### config.mk
export PLATFORM = ihp-sg13g2
export DESIGN_NAME = sync_edge_filter
export DESIGN_NICKNAME = d
export VERILOG_FILES = /design/src/rtl/sync_edge_filter_pkg.sv /design/src/rtl/sync_edge_filter_sat_cnt.sv /design/src/rtl/sync_edge_filter.sv
export SDC_FILE = /design/constraint.sdc
export NUM_CORES = 1
export LEC_CHECK = 0
export BUFFER_PORTS_ARGS = -buffer_cell sg13g2_buf_4
export CELL_PAD_IN_SITES_DETAIL_PLACEMENT = 1
export CELL_PAD_IN_SITES_GLOBAL_PLACEMENT = 1
export CORE_AREA = 20 20 83 86
export CTS_CLUSTER_SIZE = 8
export DETAILED_ROUTE_END_ITERATION = 8
export DIE_AREA = 0 0 103 106
export PLACE_DENSITY_LB_ADDON = 0.1
export SYNTH_ARGS = -nofsm -noshare
export SYNTH_HDL_FRONTEND = slang
export SYNTH_SLANG_ARGS = --single-unit
### constraint.sdc
create_clock -name clk -period 1.3 [get_ports clk]
set_input_delay 0 -clock clk [delete_from_list [all_inputs] [get_ports clk]]
set_output_delay 0 -clock clk [all_outputs]
set_load 0.02 [all_outputs]
### src/rtl/sync_edge_filter_pkg.sv
// ---------------------------------------------------------------------------
// sync_pkg
//   Shared types and helpers for the sync_edge_filter slice.
//   state_t : qualification FSM states (STABLE, QUAL)
//   qcnt_w  : width of the qualification counter for a given filter length
// ---------------------------------------------------------------------------
package sync_pkg;

    typedef enum logic {
        STABLE,
        QUAL
    } state_t;

    // Counter holds 0..filt-1; sized for filt+1 values so filt==1 still yields width 1.
    function automatic int unsigned qcnt_w(input int unsigned filt);
        return $clog2(filt + 1);
    endfunction

endpackage

### src/rtl/sync_edge_filter_sat_cnt.sv
// ---------------------------------------------------------------------------
// sync_sat_cnt
//   Saturating up-counter with synchronous clear.
//   Ports:
//     clk   in  1  clock, posedge
//     rst   in  1  synchronous active-high reset (count -> 0)
//     inc   in  1  increment request
//     clr   in  1  clear request; wins over a simultaneous inc
//     count out W  current count, holds at all-ones instead of wrapping
// ---------------------------------------------------------------------------
module sync_sat_cnt #(
    parameter int unsigned W = 8
) (
    input  logic         clk,
    input  logic         rst,
    input  logic         inc,
    input  logic         clr,
    output logic [W-1:0] count
);

    logic [W-1:0] r_count;

    always_ff @(posedge clk) begin
        if (rst) begin
            r_count <= '0;
        end else if (clr) begin
            r_count <= '0;
        end else if (inc && (r_count != '1)) begin
            r_count <= r_count + W'(1);
        end
    end

    assign count = r_count;

endmodule

### src/rtl/sync_edge_filter.sv
// ---------------------------------------------------------------------------
// sync_edge_filter
//   Glitch filter for an already-synchronized single-bit level. A change on
//   sync_in is accepted only after FILT_CYC consecutive samples that differ
//   from the current filtered level. Produces a registered filtered level,
//   one-cycle rise/fall pulses and a saturating qualified-edge counter.
//
//   Optional feature macro: STICKY_EVENT_EN adds sticky_evt / sticky_clr.
//
//   Ports:
//     clk         in   1      clock, all logic on posedge
//     rst         in   1      synchronous active-high reset
//     sync_in     in   1      synchronized input level
//     cnt_clr     in   1      clear evt_count (wins over increment)
//     sticky_clr  in   1      (STICKY_EVENT_EN) clear sticky_evt
//     sticky_evt  out  1      (STICKY_EVENT_EN) latched "edge accepted"
//     level_out   out  1      filtered level
//     rise_pulse  out  1      one-cycle pulse on accepted 0->1
//     fall_pulse  out  1      one-cycle pulse on accepted 1->0
//     evt_count   out  CNT_W  saturating count of qualified edges
// ---------------------------------------------------------------------------
module sync_edge_filter
    import sync_pkg::*;
#(
    parameter int unsigned FILT_CYC   = 4,
    parameter logic        RST_LVL    = 1'b0,
    parameter int unsigned CNT_W      = 8,
    parameter bit          COUNT_BOTH = 1'b0
) (
    input  logic             clk,
    input  logic             rst,
    input  logic             sync_in,
    input  logic             cnt_clr,
`ifdef STICKY_EVENT_EN
    input  logic             sticky_clr,
    output logic             sticky_evt,
`endif
    output logic             level_out,
    output logic             rise_pulse,
    output logic             fall_pulse,
    output logic [CNT_W-1:0] evt_count
);

    localparam int unsigned QW = qcnt_w(FILT_CYC);

    state_t          r_state;
    state_t          w_state_nxt;
    logic [QW-1:0]   r_qcnt;
    logic [QW-1:0]   w_qcnt_nxt;
    logic            r_level;
    logic            r_rise;
    logic            r_fall;
    logic            w_accept;
    logic            w_differs;
    logic            w_cnt_inc;

    assign w_differs = (sync_in != r_level);

    always_ff @(posedge clk) begin
        if (rst) begin
            r_state <= STABLE;
            r_qcnt  <= '0;
        end else begin
            r_state <= w_state_nxt;
            r_qcnt  <= w_qcnt_nxt;
        end
    end

    always_comb begin
        w_state_nxt = r_state;
        w_qcnt_nxt  = r_qcnt;
        w_accept    = 1'b0;
        unique case (r_state)
            STABLE: begin
                if (w_differs) begin
                    if (FILT_CYC == 1) begin
                        w_accept = 1'b1;
                    end else begin
                        w_state_nxt = QUAL;
                        w_qcnt_nxt  = QW'(1);
                    end
                end
            end
            QUAL: begin
                if (!w_differs) begin
                    // Run broke before qualifying: drop it silently.
                    w_state_nxt = STABLE;
                    w_qcnt_nxt  = '0;
                end else if (r_qcnt == QW'(FILT_CYC - 1)) begin
                    w_accept    = 1'b1;
                    w_state_nxt = STABLE;
                    w_qcnt_nxt  = '0;
                end else begin
                    w_qcnt_nxt  = r_qcnt + QW'(1);
                end
            end
            default: begin
                w_state_nxt = STABLE;
                w_qcnt_nxt  = '0;
            end
        endcase
    end

    // Pulse direction comes from the level before the toggle.
    always_ff @(posedge clk) begin
        if (rst) begin
            r_level <= RST_LVL;
            r_rise  <= 1'b0;
            r_fall  <= 1'b0;
        end else begin
            r_rise <= w_accept && !r_level;
            r_fall <= w_accept &&  r_level;
            if (w_accept) begin
                r_level <= ~r_level;
            end
        end
    end

    assign w_cnt_inc = w_accept && (COUNT_BOTH || !r_level);

    sync_sat_cnt #(
        .W (CNT_W)
    ) u_cnt (
        .clk   (clk),
        .rst   (rst),
        .inc   (w_cnt_inc),
        .clr   (cnt_clr),
        .count (evt_count)
    );

`ifdef STICKY_EVENT_EN
    logic r_sticky;

    // Set has priority so an edge coinciding with a clear is never lost.
    always_ff @(posedge clk) begin
        if (rst) begin
            r_sticky <= 1'b0;
        end else if (w_accept) begin
            r_sticky <= 1'b1;
        end else if (sticky_clr) begin
            r_sticky <= 1'b0;
        end
    end

    assign sticky_evt = r_sticky;
`endif

    assign level_out  = r_level;
    assign rise_pulse = r_rise;
    assign fall_pulse = r_fall;

endmodule

==> flow_metrics.py, run 1 <==
metrics = {
    "status": {
        "status": "finished, final reports clean",
    },
    "power": {
        "finalPower_uw": 838.0,
        "power_density_nw_per_um2": 473.7,
        "power_leakage_uw": 0.1226,
        "ir_drop_mv": 3.113,
    },
    "timing": {
        "hold_violations": 0,
        "setup_viol": 0,
        "hold_ws_ps": 50.54,
        "min_period_over_period_pct": 87.72,
        "max_freq_ghz": 0.8770,
        "slew_violations": 0,
        "rsz0062_at_grt": "false",
        "period_minus_slack_ps": 1140,
        "skew_ps": 5.364,
        "slew_headroom_pct": 89.51,
        "finalSetupTns_ps": 0,
        "worst-slew-pin-transition_ps": 263.1,
        "drv_fanout": 0,
        "fin_ws_ps": 159.7,
    },
    "global_route": {
        "top_usage_layer": "Metal2",
        "grt_pass1_wl_um": 4363,
        "use_metal3_pct": 6.583,
        "grt_pass1_vias": 734,
        "antenna_found_initial": 0,
        "track_usage_pct": 3.815,
        "grt_max_degree": 9,
        "metal2_usage_pct": 9.011,
        "grt_overflow": 0,
        "gr-usage-metal4_pct": 0,
    },
    "routing": {
        "firstDrtPassIters": 4,
        "dr_wl_metal4_um": 35,
        "wl_metal2_um": 1276,
        "viasPerCell": 5.471,
        "wire_per_inst_um": 21.05,
        "vias": 662,
        "drt_iter0_drc": 33,
        "wl_metal3_um": 1234,
        "antenna_left": 0,
        "route.detailed.drc": 0,
        "totalWireLength_um": 2547,
    },
    "final_layout": {
        "layout.cells.non_filler": 121,
        "drive_above_1_share_pct": 18.18,
        "area_delta_synth_final_pct": 28.63,
        "nFillCells": 268,
        "nets": 126,
        "diodes": 0,
        "final_cell_mix": "dfrbpq_1 (15), tiehi (15), buf_4 (14)",
    },
    "clocking": {
        "clkSinkCount": 15,
        "h-tree-depth": 2,
        "clk_latency_ps": 180,
        "path_clk_slew_ps": 50,
        "cts_tree": "built",
        "cts_setup_buffers": 0,
        "numCtsBuffers": 5,
        "root_buffer": "buf_2",
        "cts_max_path_buffers": 2,
    },
    "worst_hold_path": {
        "hold_path_end": "u_cnt.count[2]$_SDFFE_PP0P_",
        "hp-start": "cnt_clr",
        "hold_depth": 4,
        "min_path_type": "in -> reg",
    },
    "worst_setup_path": {
        "crit_arrival_ps": 1200,
        "r2r_end": "u_cnt.count[5]$_SDFFE_PP0P_",
        "end_kind": "register",
        "cp-start-kind": "register",
        "regToRegSetupSlack_ps": 160,
        "critPathMaxFanout": 6,
        "r2r_start": "level_out$_SDFFE_PP0P_",
        "crit_type": "reg -> reg",
        "slowest_stage": "nor4_2",
        "max_stage_delay_ps": 240,
        "r2r_cells": 5,
        "crit_required_ps": 1360,
        "path_cells": "nand3b_1, nor4_2, buf_1, and4_1, nor3_1",
    },
    "placed_design": {
        "portBuffers": 14,
        "gp_congestion": 0.4910,
        "pre_cts_ws_ps": 176.7,
        "dp.cells": 114,
        "hpwl_um": 2019,
    },
    "die": {
        "die_w_um": 103,
        "dieHeight_um": 106,
        "start_util_pct": 36.44,
        "die_area_um2": 10920,
        "io_pins": 15,
        "coreArea_um2": 3774,
        "fp-row-count": 16,
        "nWellTaps": 0,
    },
    "synth": {
        "synth_top_area_share_pct": 53.43,
        "synthCells": 83,
        "yosys.area.top_type": "dfrbpq_1",
        "ys_seq_elements": 15,
        "netlist_area_um2": 1375,
        "yosysWarnings": 1,
        "seq_area_frac_synth_pct": 53.43,
        "synth_area_leaders": "dfrbpq_1 (53%), nor3_1 (5.3%), a21oi_1 (4.0%)",
        "synth_cell_types": 24,
        "synth_area_per_cell_um2": 16.57,
    },
    "run": {
        "maxCapViolCount": 0,
    },
}
routing by layer:
layer	vias up	share of wire, %
Metal1	364	-
Metal4	0	1.4
Metal2	292	50
Metal3	6	48
Metal5	-	0
cells by family (layout without fill, tap and decap cells):
kind of cell              Yosys count  in the layout  share of synthesized area [%]
other                               1             15                         0.5277
buffers and inverters               9             33                          3.694
AOI/OAI and AO/OA                  13             13                          9.367
and+or+nand+nor                    44             44                          31.93
xor gates and xnor gates            1              1                          1.055
DFF                                15             15                          53.43
power breakdown:
| part | internal (uW) | total [uW] | switching, uW |
|---|---|---|---|
| registers | 626 | 628 | 2.51 |
| clock network | 78.2 | 180 | 102 |
| logic | 11.9 | 29.6 | 17.7 |
metrics by stage:
step	area [um^2]	utilization, %
global placement	1702	45.10
global route	1769	46.88
detailed placement	1702	45.10
CTS	1769	46.88
floorplan	1477	-
finish	1769	46.88
worst max-delay path, delay by kind of cell, from the launching register on:
kind / cells / cell delay, ps
flops: 1 / 230
simple gates: 4 / 620
buf+inv: 1 / 180
state kept, by name, summed over array words and instances (netlist names):
name	cells
u_cnt.count	8
level_out	1
r_state	1
r_qcnt	3
fall_pulse	1
rise_pulse	1
cell type report:
cell class                 instances  area, um^2  area share [%]
sequential                        15       734.8           41.54
multi-input combinational         58       582.4           32.92
tie                               15       108.9           6.154
clock buffer                       5       45.36           2.564
timing repair buffer              19       248.6           14.05
clock inverter                     1       5.443          0.3077
inverter                           8       43.55           2.462
cells in the mapped netlist (all sizes together):
library cell,number
dfrbpq,15
inv,8
nor3,8
a21oi,6
nor2,6
nand2,5
nor2b,5
o21ai,5
nand3,4
and4,3
nor4,3
a221oi,2
and3,2
nand2b,2
nand3b,2
nand4,2
and2,1
buf,1
or2,1
tiehi,1
xor2,1
how the worst max path moves through the flow:
stage	slack (ps)	cells after the start	startpoint	end
3_3_place_gp	230	5	level_out$_SDFFE_PP0P_	u_cnt.count[5]$_SDFFE_PP0P_
5_1_grt	90	5	level_out$_SDFFE_PP0P_	u_cnt.count[5]$_SDFFE_PP0P_
6_report	160	5	level_out$_SDFFE_PP0P_	u_cnt.count[5]$_SDFFE_PP0P_
3_5_place_dp	180	5	level_out$_SDFFE_PP0P_	u_cnt.count[5]$_SDFFE_PP0P_
2_1_floorplan	250	4	level_out$_SDFFE_PP0P_	u_cnt.count[4]$_SDFFE_PP0P_
4_1_cts	160	5	level_out$_SDFFE_PP0P_	u_cnt.count[5]$_SDFFE_PP0P_
what timing repair did:
| action | 4_1_cts | 5_1_grt |
|---|---|---|
| hold endpoints to repair | 1 | 0 |
| setup endpoints to repair | 0 | 0 |
| hold buffers | 1 | 0 |
| gates resized for setup | 0 | 0 |
No activity file was read; power rests on OpenSTA's default activity.
==> inputs of run 2 (changes only) <==
- BUFFER_PORTS_ARGS: -buffer_cell sg13g2_buf_4 -> default
- DONT_BUFFER_PORTS: default -> 1
- HOLD_SLACK_MARGIN: default -> 0.1
- SYNTH_HIERARCHICAL: default -> 1
==> flow_metrics.py, run 2 <==
metrics = {
    "status": {
        "status": "finished, final reports clean",
    },
    "routing": {
        "firstDrtPassIters": 4,
        "vias": 623,
        "totalWireLength_um": 2430,
        "wire_per_inst_um": 22.09,
        "wl_metal2_um": 1381,
        "drt_iter0_drc": 11,
        "dr_wl_metal4_um": 7,
        "route.detailed.drc": 0,
        "antenna_left": 0,
        "viasPerCell": 5.664,
        "wl_metal3_um": 1041,
    },
    "placed_design": {
        "hpwl_um": 1812,
        "placed_cell_area_um2": 1490,
        "portBuffers": 0,
        "gp_congestion": 0.4791,
    },
    "timing": {
        "hold_ws_ps": 106.3,
        "setup_viol": 0,
        "rsz0062_at_grt": "false",
        "finalSetupTns_ps": 0,
        "hold_violations": 0,
        "skew_ps": 4.354,
        "worst-slew-pin-transition_ps": 271.2,
        "slew_headroom_pct": 89.18,
        "drv_fanout": 0,
        "min_period_over_period_pct": 89.24,
        "period_minus_slack_ps": 1160,
        "slew_violations": 0,
        "max_freq_ghz": 0.8620,
    },
    "final_layout": {
        "final_cell_mix": "dfrbpq_1 (15), tiehi (15), a21oi_1 (9)",
        "final_cell_area_um2": 1597,
        "diodes": 0,
        "area_delta_synth_final_pct": 15.49,
        "final_util_pct": 42.31,
        "drive_above_1_share_pct": 6.364,
        "largest_reg_flops": 8,
        "nets": 115,
    },
    "worst_setup_path": {
        "critPathMaxFanout": 7,
        "cp-start-kind": "register",
        "crit_required_ps": 1350,
        "regToRegSetupSlack_ps": 140,
        "end_kind": "register",
        "crit_arrival_ps": 1210,
        "crit_type": "reg -> reg",
    },
    "synth": {
        "yosysWarnings": 4,
        "synthCells": 83,
        "netlist_area_um2": 1383,
        "synthTopCellsByCount": "dfrbpq_1 (15), a21oi_1 (9), nor3_1 (7)",
        "yosys.area.top_type": "dfrbpq_1",
        "synth_cell_types": 24,
        "synth_comb_area_leader": "simple AND/OR/NAND/NOR gates",
        "synth_area_leaders": "dfrbpq_1 (53%), a21oi_1 (5.9%), nor3_1 (4.6%)",
        "synth_top_area_share_pct": 53.15,
        "synth-simple-area-share_pct": 30.31,
        "seq_area_frac_synth_pct": 53.15,
        "synth_area_per_cell_um2": 16.66,
        "synth_ff_type": "dfrbpq_1",
        "synth_mux_area_share_pct": 0,
        "synth_compound_area_share_pct": 10.24,
        "synth.most_common_cell": "dfrbpq_1",
        "synth_xor_area_share_pct": 1.050,
        "ys_seq_elements": 15,
    },
    "die": {
        "fp-row-count": 16,
        "io_pins": 15,
        "coreArea_um2": 3774,
        "dieHeight_um": 106,
        "die_w_um": 103,
        "nWellTaps": 0,
        "die_area_um2": 10920,
        "start_util_pct": 36.63,
    },
    "global_route": {
        "antenna_found_initial": 0,
        "grt_max_degree": 11,
        "track_usage_pct": 3.516,
        "grt_pass1_wl_um": 3916,
        "grt_overflow": 0,
        "grt_pass1_vias": 649,
    },
    "power": {
        "ir_drop_mv": 4.091,
        "power_leakage_uw": 0.1284,
        "power_density_nw_per_um2": 525.7,
    },
    "clocking": {
        "numCtsBuffers": 5,
        "clk_latency_ps": 180,
        "path_clk_slew_ps": 50,
        "cts_max_path_buffers": 2,
        "cts_setup_buffers": 0,
        "root_buffer": "buf_2",
        "h-tree-depth": 2,
        "cts_tree": "built",
        "clkSinkCount": 15,
    },
    "run": {
        "maxCapViolCount": 0,
    },
    "worst_hold_path": {
        "min_path_type": "in -> reg",
    },
}
-- run 2: cell types whose count changed in the layout (fill, tap and decap cells not counted), sizes merged, moves of 3 or more --
| cell | delta |
|---|---|
| buf | -11 |
| a21oi | +4 |
| nor2b | -4 |
| inv | -3 |
-- run 2: final cells by class --
type	count	area [um^2]
repair buffers	10	99.79
flip-flops and latches	15	734.8
tie cells	15	108.9
clock buffers	5	45.36
multi-input cells	59	575.2
clock inverters	1	5.443
inverters	5	27.22
fillers	274	2177
-- run 2: worst paths after layout --
path / end / start / depth (start not counted)
hold reg to reg: r_qcnt[2]$_SDFFE_PP0P_ / r_qcnt[2]$_SDFFE_PP0P_ / 2
setup / recovery: u_cnt/count[4]$_SDFFE_PP0P_ / r_state$_SDFF_PP0_ / 7
setup reg to reg: u_cnt/count[4]$_SDFFE_PP0P_ / r_state$_SDFF_PP0_ / 7
hold / removal: r_state$_SDFF_PP0_ / sync_in / 3
-- run 2: power by group --
part / internal (uW) / switching [uW]
registers: 627 / 3.29
clock network: 78.1 / 102
logic: 11.8 / 17.8
-- run 2: critical path, cell delays in order (launching register included) --
cell and delay [ps]:
dfrbpq_1 230, nand2b_1 90, or2_1 130, nor2_1 80
and3_1 210, buf_1 120, a21oi_1 70, nor3_1 90
-- run 2: kinds of logic after synthesis --
logic type,Yosys count
compound gates,15
xor+xnor,1
buf+inv,7
flops,15
other cells,2
simple gates,43
-- run 2: per-stage QoR --
stage	power, uW	cells	setup slack (ps)
6_report	839.4	110	139.9
5_1_grt	862.9	110	12.57
4_1_cts	842.8	109	128.7
3_5_place_dp	658.2	100	148.1
3_3_place_gp	657.4	100	153.2
2_1_floorplan	654.4	96	193.4
-- run 2: repair_timing --
action | CTS | global route
hold endpoints to repair | 15 | 0
hold buffers | 3 | 0
resized for setup | 0 | 0
-- run 2: routing by layer --
metal | global-route usage (%) | share of wire, % | vias up
Metal3 | 5.332 | 43 | 2
Metal2 | 9.333 | 57 | 279
Metal1 | - | - | 342
Metal5 | 0 | 0 | -
Metal4 | 0 | 0.29 | 0
==> inputs of run 3 (changes only) <==
- CELL_PAD_IN_SITES_DETAIL_PLACEMENT: 1 -> default
- CELL_PAD_IN_SITES_GLOBAL_PLACEMENT: 1 -> default
- CORE_AREA: 20 20 83 86 -> 22 22 85 88
- CTS_CLUSTER_SIZE: 8 -> 7
- DIE_AREA: 0 0 103 106 -> 0 0 107 110
- PLACE_DENSITY_LB_ADDON: 0.1 -> default
==> flow_metrics.py, run 3 (same netlist as run 2, synthesis figures left out) <==
metrics = {
    "final_layout": {
        "seqCellArea_um2": 734.8,
        "final_cell_mix": "dfrbpq_1 (15), tiehi (15), a21oi_1 (9)",
        "largest_reg_flops": 8,
        "diodes": 0,
        "multi_input_area_um2": 575.2,
        "final_cell_area_um2": 1615,
        "nets": 116,
        "final_util_pct": 39.96,
        "area_delta_synth_final_pct": 16.80,
        "drive_above_1_share_pct": 8.108,
        "nFillCells": 268,
    },
    "timing": {
        "hold_violations": 0,
        "slew_headroom_pct": 90.01,
        "max_freq_ghz": 0.8407,
        "min_period_over_period_pct": 91.50,
        "worst-slew-pin-transition_ps": 250.6,
        "drv_fanout": 0,
        "period_minus_slack_ps": 1190,
        "setup_viol": 0,
        "skew_ps": 3.623,
        "finalSetupTns_ps": 0,
        "slew_violations": 0,
    },
    "global_route": {
        "antenna_found_initial": 0,
        "grt_pass1_wl_um": 3708,
        "grt_pass1_vias": 580,
        "grt_overflow": 0,
        "grt_max_degree": 11,
        "track_usage_pct": 3.028,
    },
    "power": {
        "power_density_nw_per_um2": 520.3,
        "finalPower_uw": 840.3,
        "ir_drop_mv": 3.716,
        "power_leakage_uw": 0.1531,
    },
    "placed_design": {
        "gp_congestion": 0.4643,
        "placed_cell_area_um2": 1475,
        "portBuffers": 0,
        "hpwl_um": 1715,
    },
    "routing": {
        "totalWireLength_um": 2350,
        "viasPerCell": 5.775,
        "drt_iter0_drc": 44,
        "route.detailed.drc": 0,
        "wl_metal3_um": 1023,
        "firstDrtPassIters": 4,
        "antenna_left": 0,
        "dr_wl_metal4_um": 54,
        "wire_per_inst_um": 21.17,
        "wl_metal2_um": 1271,
        "vias": 641,
    },
    "die": {
        "coreArea_um2": 4041,
        "nWellTaps": 0,
        "dieHeight_um": 110,
        "die_area_um2": 11770,
        "start_util_pct": 34.22,
        "io_pins": 15,
        "die_w_um": 107,
        "fp-row-count": 17,
    },
    "worst_setup_path": {
        "crit_type": "reg -> reg",
        "end_kind": "register",
        "max_stage_delay_ps": 230,
        "critPathMaxFanout": 6,
        "crit_arrival_ps": 1230,
        "crit_required_ps": 1340,
        "regToRegSetupSlack_ps": 110,
        "cp-start-kind": "register",
        "path_cells": "nand2b_1, or2_1, nor2_1, and3_2, buf_1, a21oi_1, nor3_1",
        "slowest_stage": "dfrbpq_1",
    },
    "clocking": {
        "clk_latency_ps": 180,
        "clkSinkCount": 15,
        "cts_tree": "built",
        "cts_max_path_buffers": 2,
        "path_clk_slew_ps": 50,
        "h-tree-depth": 2,
        "root_buffer": "buf_2",
        "numCtsBuffers": 5,
    },
    "worst_hold_path": {
        "min_path_type": "reg -> reg",
    },
    "status": {
        "status": "finished, final reports clean",
    },
    "run": {
        "maxCapViolCount": 0,
    },
}
## run 3: final cells by class
class | count | area share (%)
clock buffer | 5 | 2.809
clock inverter | 1 | 0.3371
inverter | 5 | 1.685
multi-input combinational | 59 | 35.62
sequential | 15 | 45.51
tie | 15 | 6.742
timing repair buffer | 11 | 7.303
## run 3: what timing repair did
action,in CTS,in global routing
setup buffers,0,2
hold buffers,4,0
gates resized for setup,0,1
endpoints found under the hold margin,15,0
endpoints found under the setup margin,0,3
## run 3: stage by stage
stage	cells	hold slack, ps	worst slack [ps]
6_report	111	279.3	110.4
5_1_grt	111	289.1	-2.872
4_1_cts	108	281.8	50.34
3_5_place_dp	98	60.56	111.1
3_3_place_gp	98	59.04	148.7
2_1_floorplan	96	52.72	193.4
## run 3: critical path: cells and delay by family, from the launching register on
| kind | cells | cell delay [ps] |
|---|---|---|
| AOI/OAI and AO/OA | 1 | 60 |
| buffers and inverters | 1 | 90 |
| DFF | 1 | 230 |
| and+or+nand+nor | 5 | 660 |
## run 3: layer usage
| layer | track usage, % | share of wire [%] |
|---|---|---|
| Metal2 | 7.721 | 54 |
| Metal5 | 0 | 0 |
| Metal3 | 4.713 | 44 |
| Metal4 | 0 | 2.3 |
## run 3: final timing paths
path	start	end	cells past startpoint
worst max-delay path	r_state$_SDFF_PP0_	u_cnt/count[4]$_SDFFE_PP0P_	7
worst min-delay path	r_qcnt[2]$_SDFFE_PP0P_	r_qcnt[2]$_SDFFE_PP0P_	2
worst max register to register	r_state$_SDFF_PP0_	u_cnt/count[4]$_SDFFE_PP0P_	7
worst min register to register	r_qcnt[2]$_SDFFE_PP0P_	r_qcnt[2]$_SDFFE_PP0P_	2
## run 3: power breakdown
group,total [uW],internal (uW),switching (uW)
combinational,29.3,11.8,17.4
clock,181,78.2,103
sequential,630,626,3.09
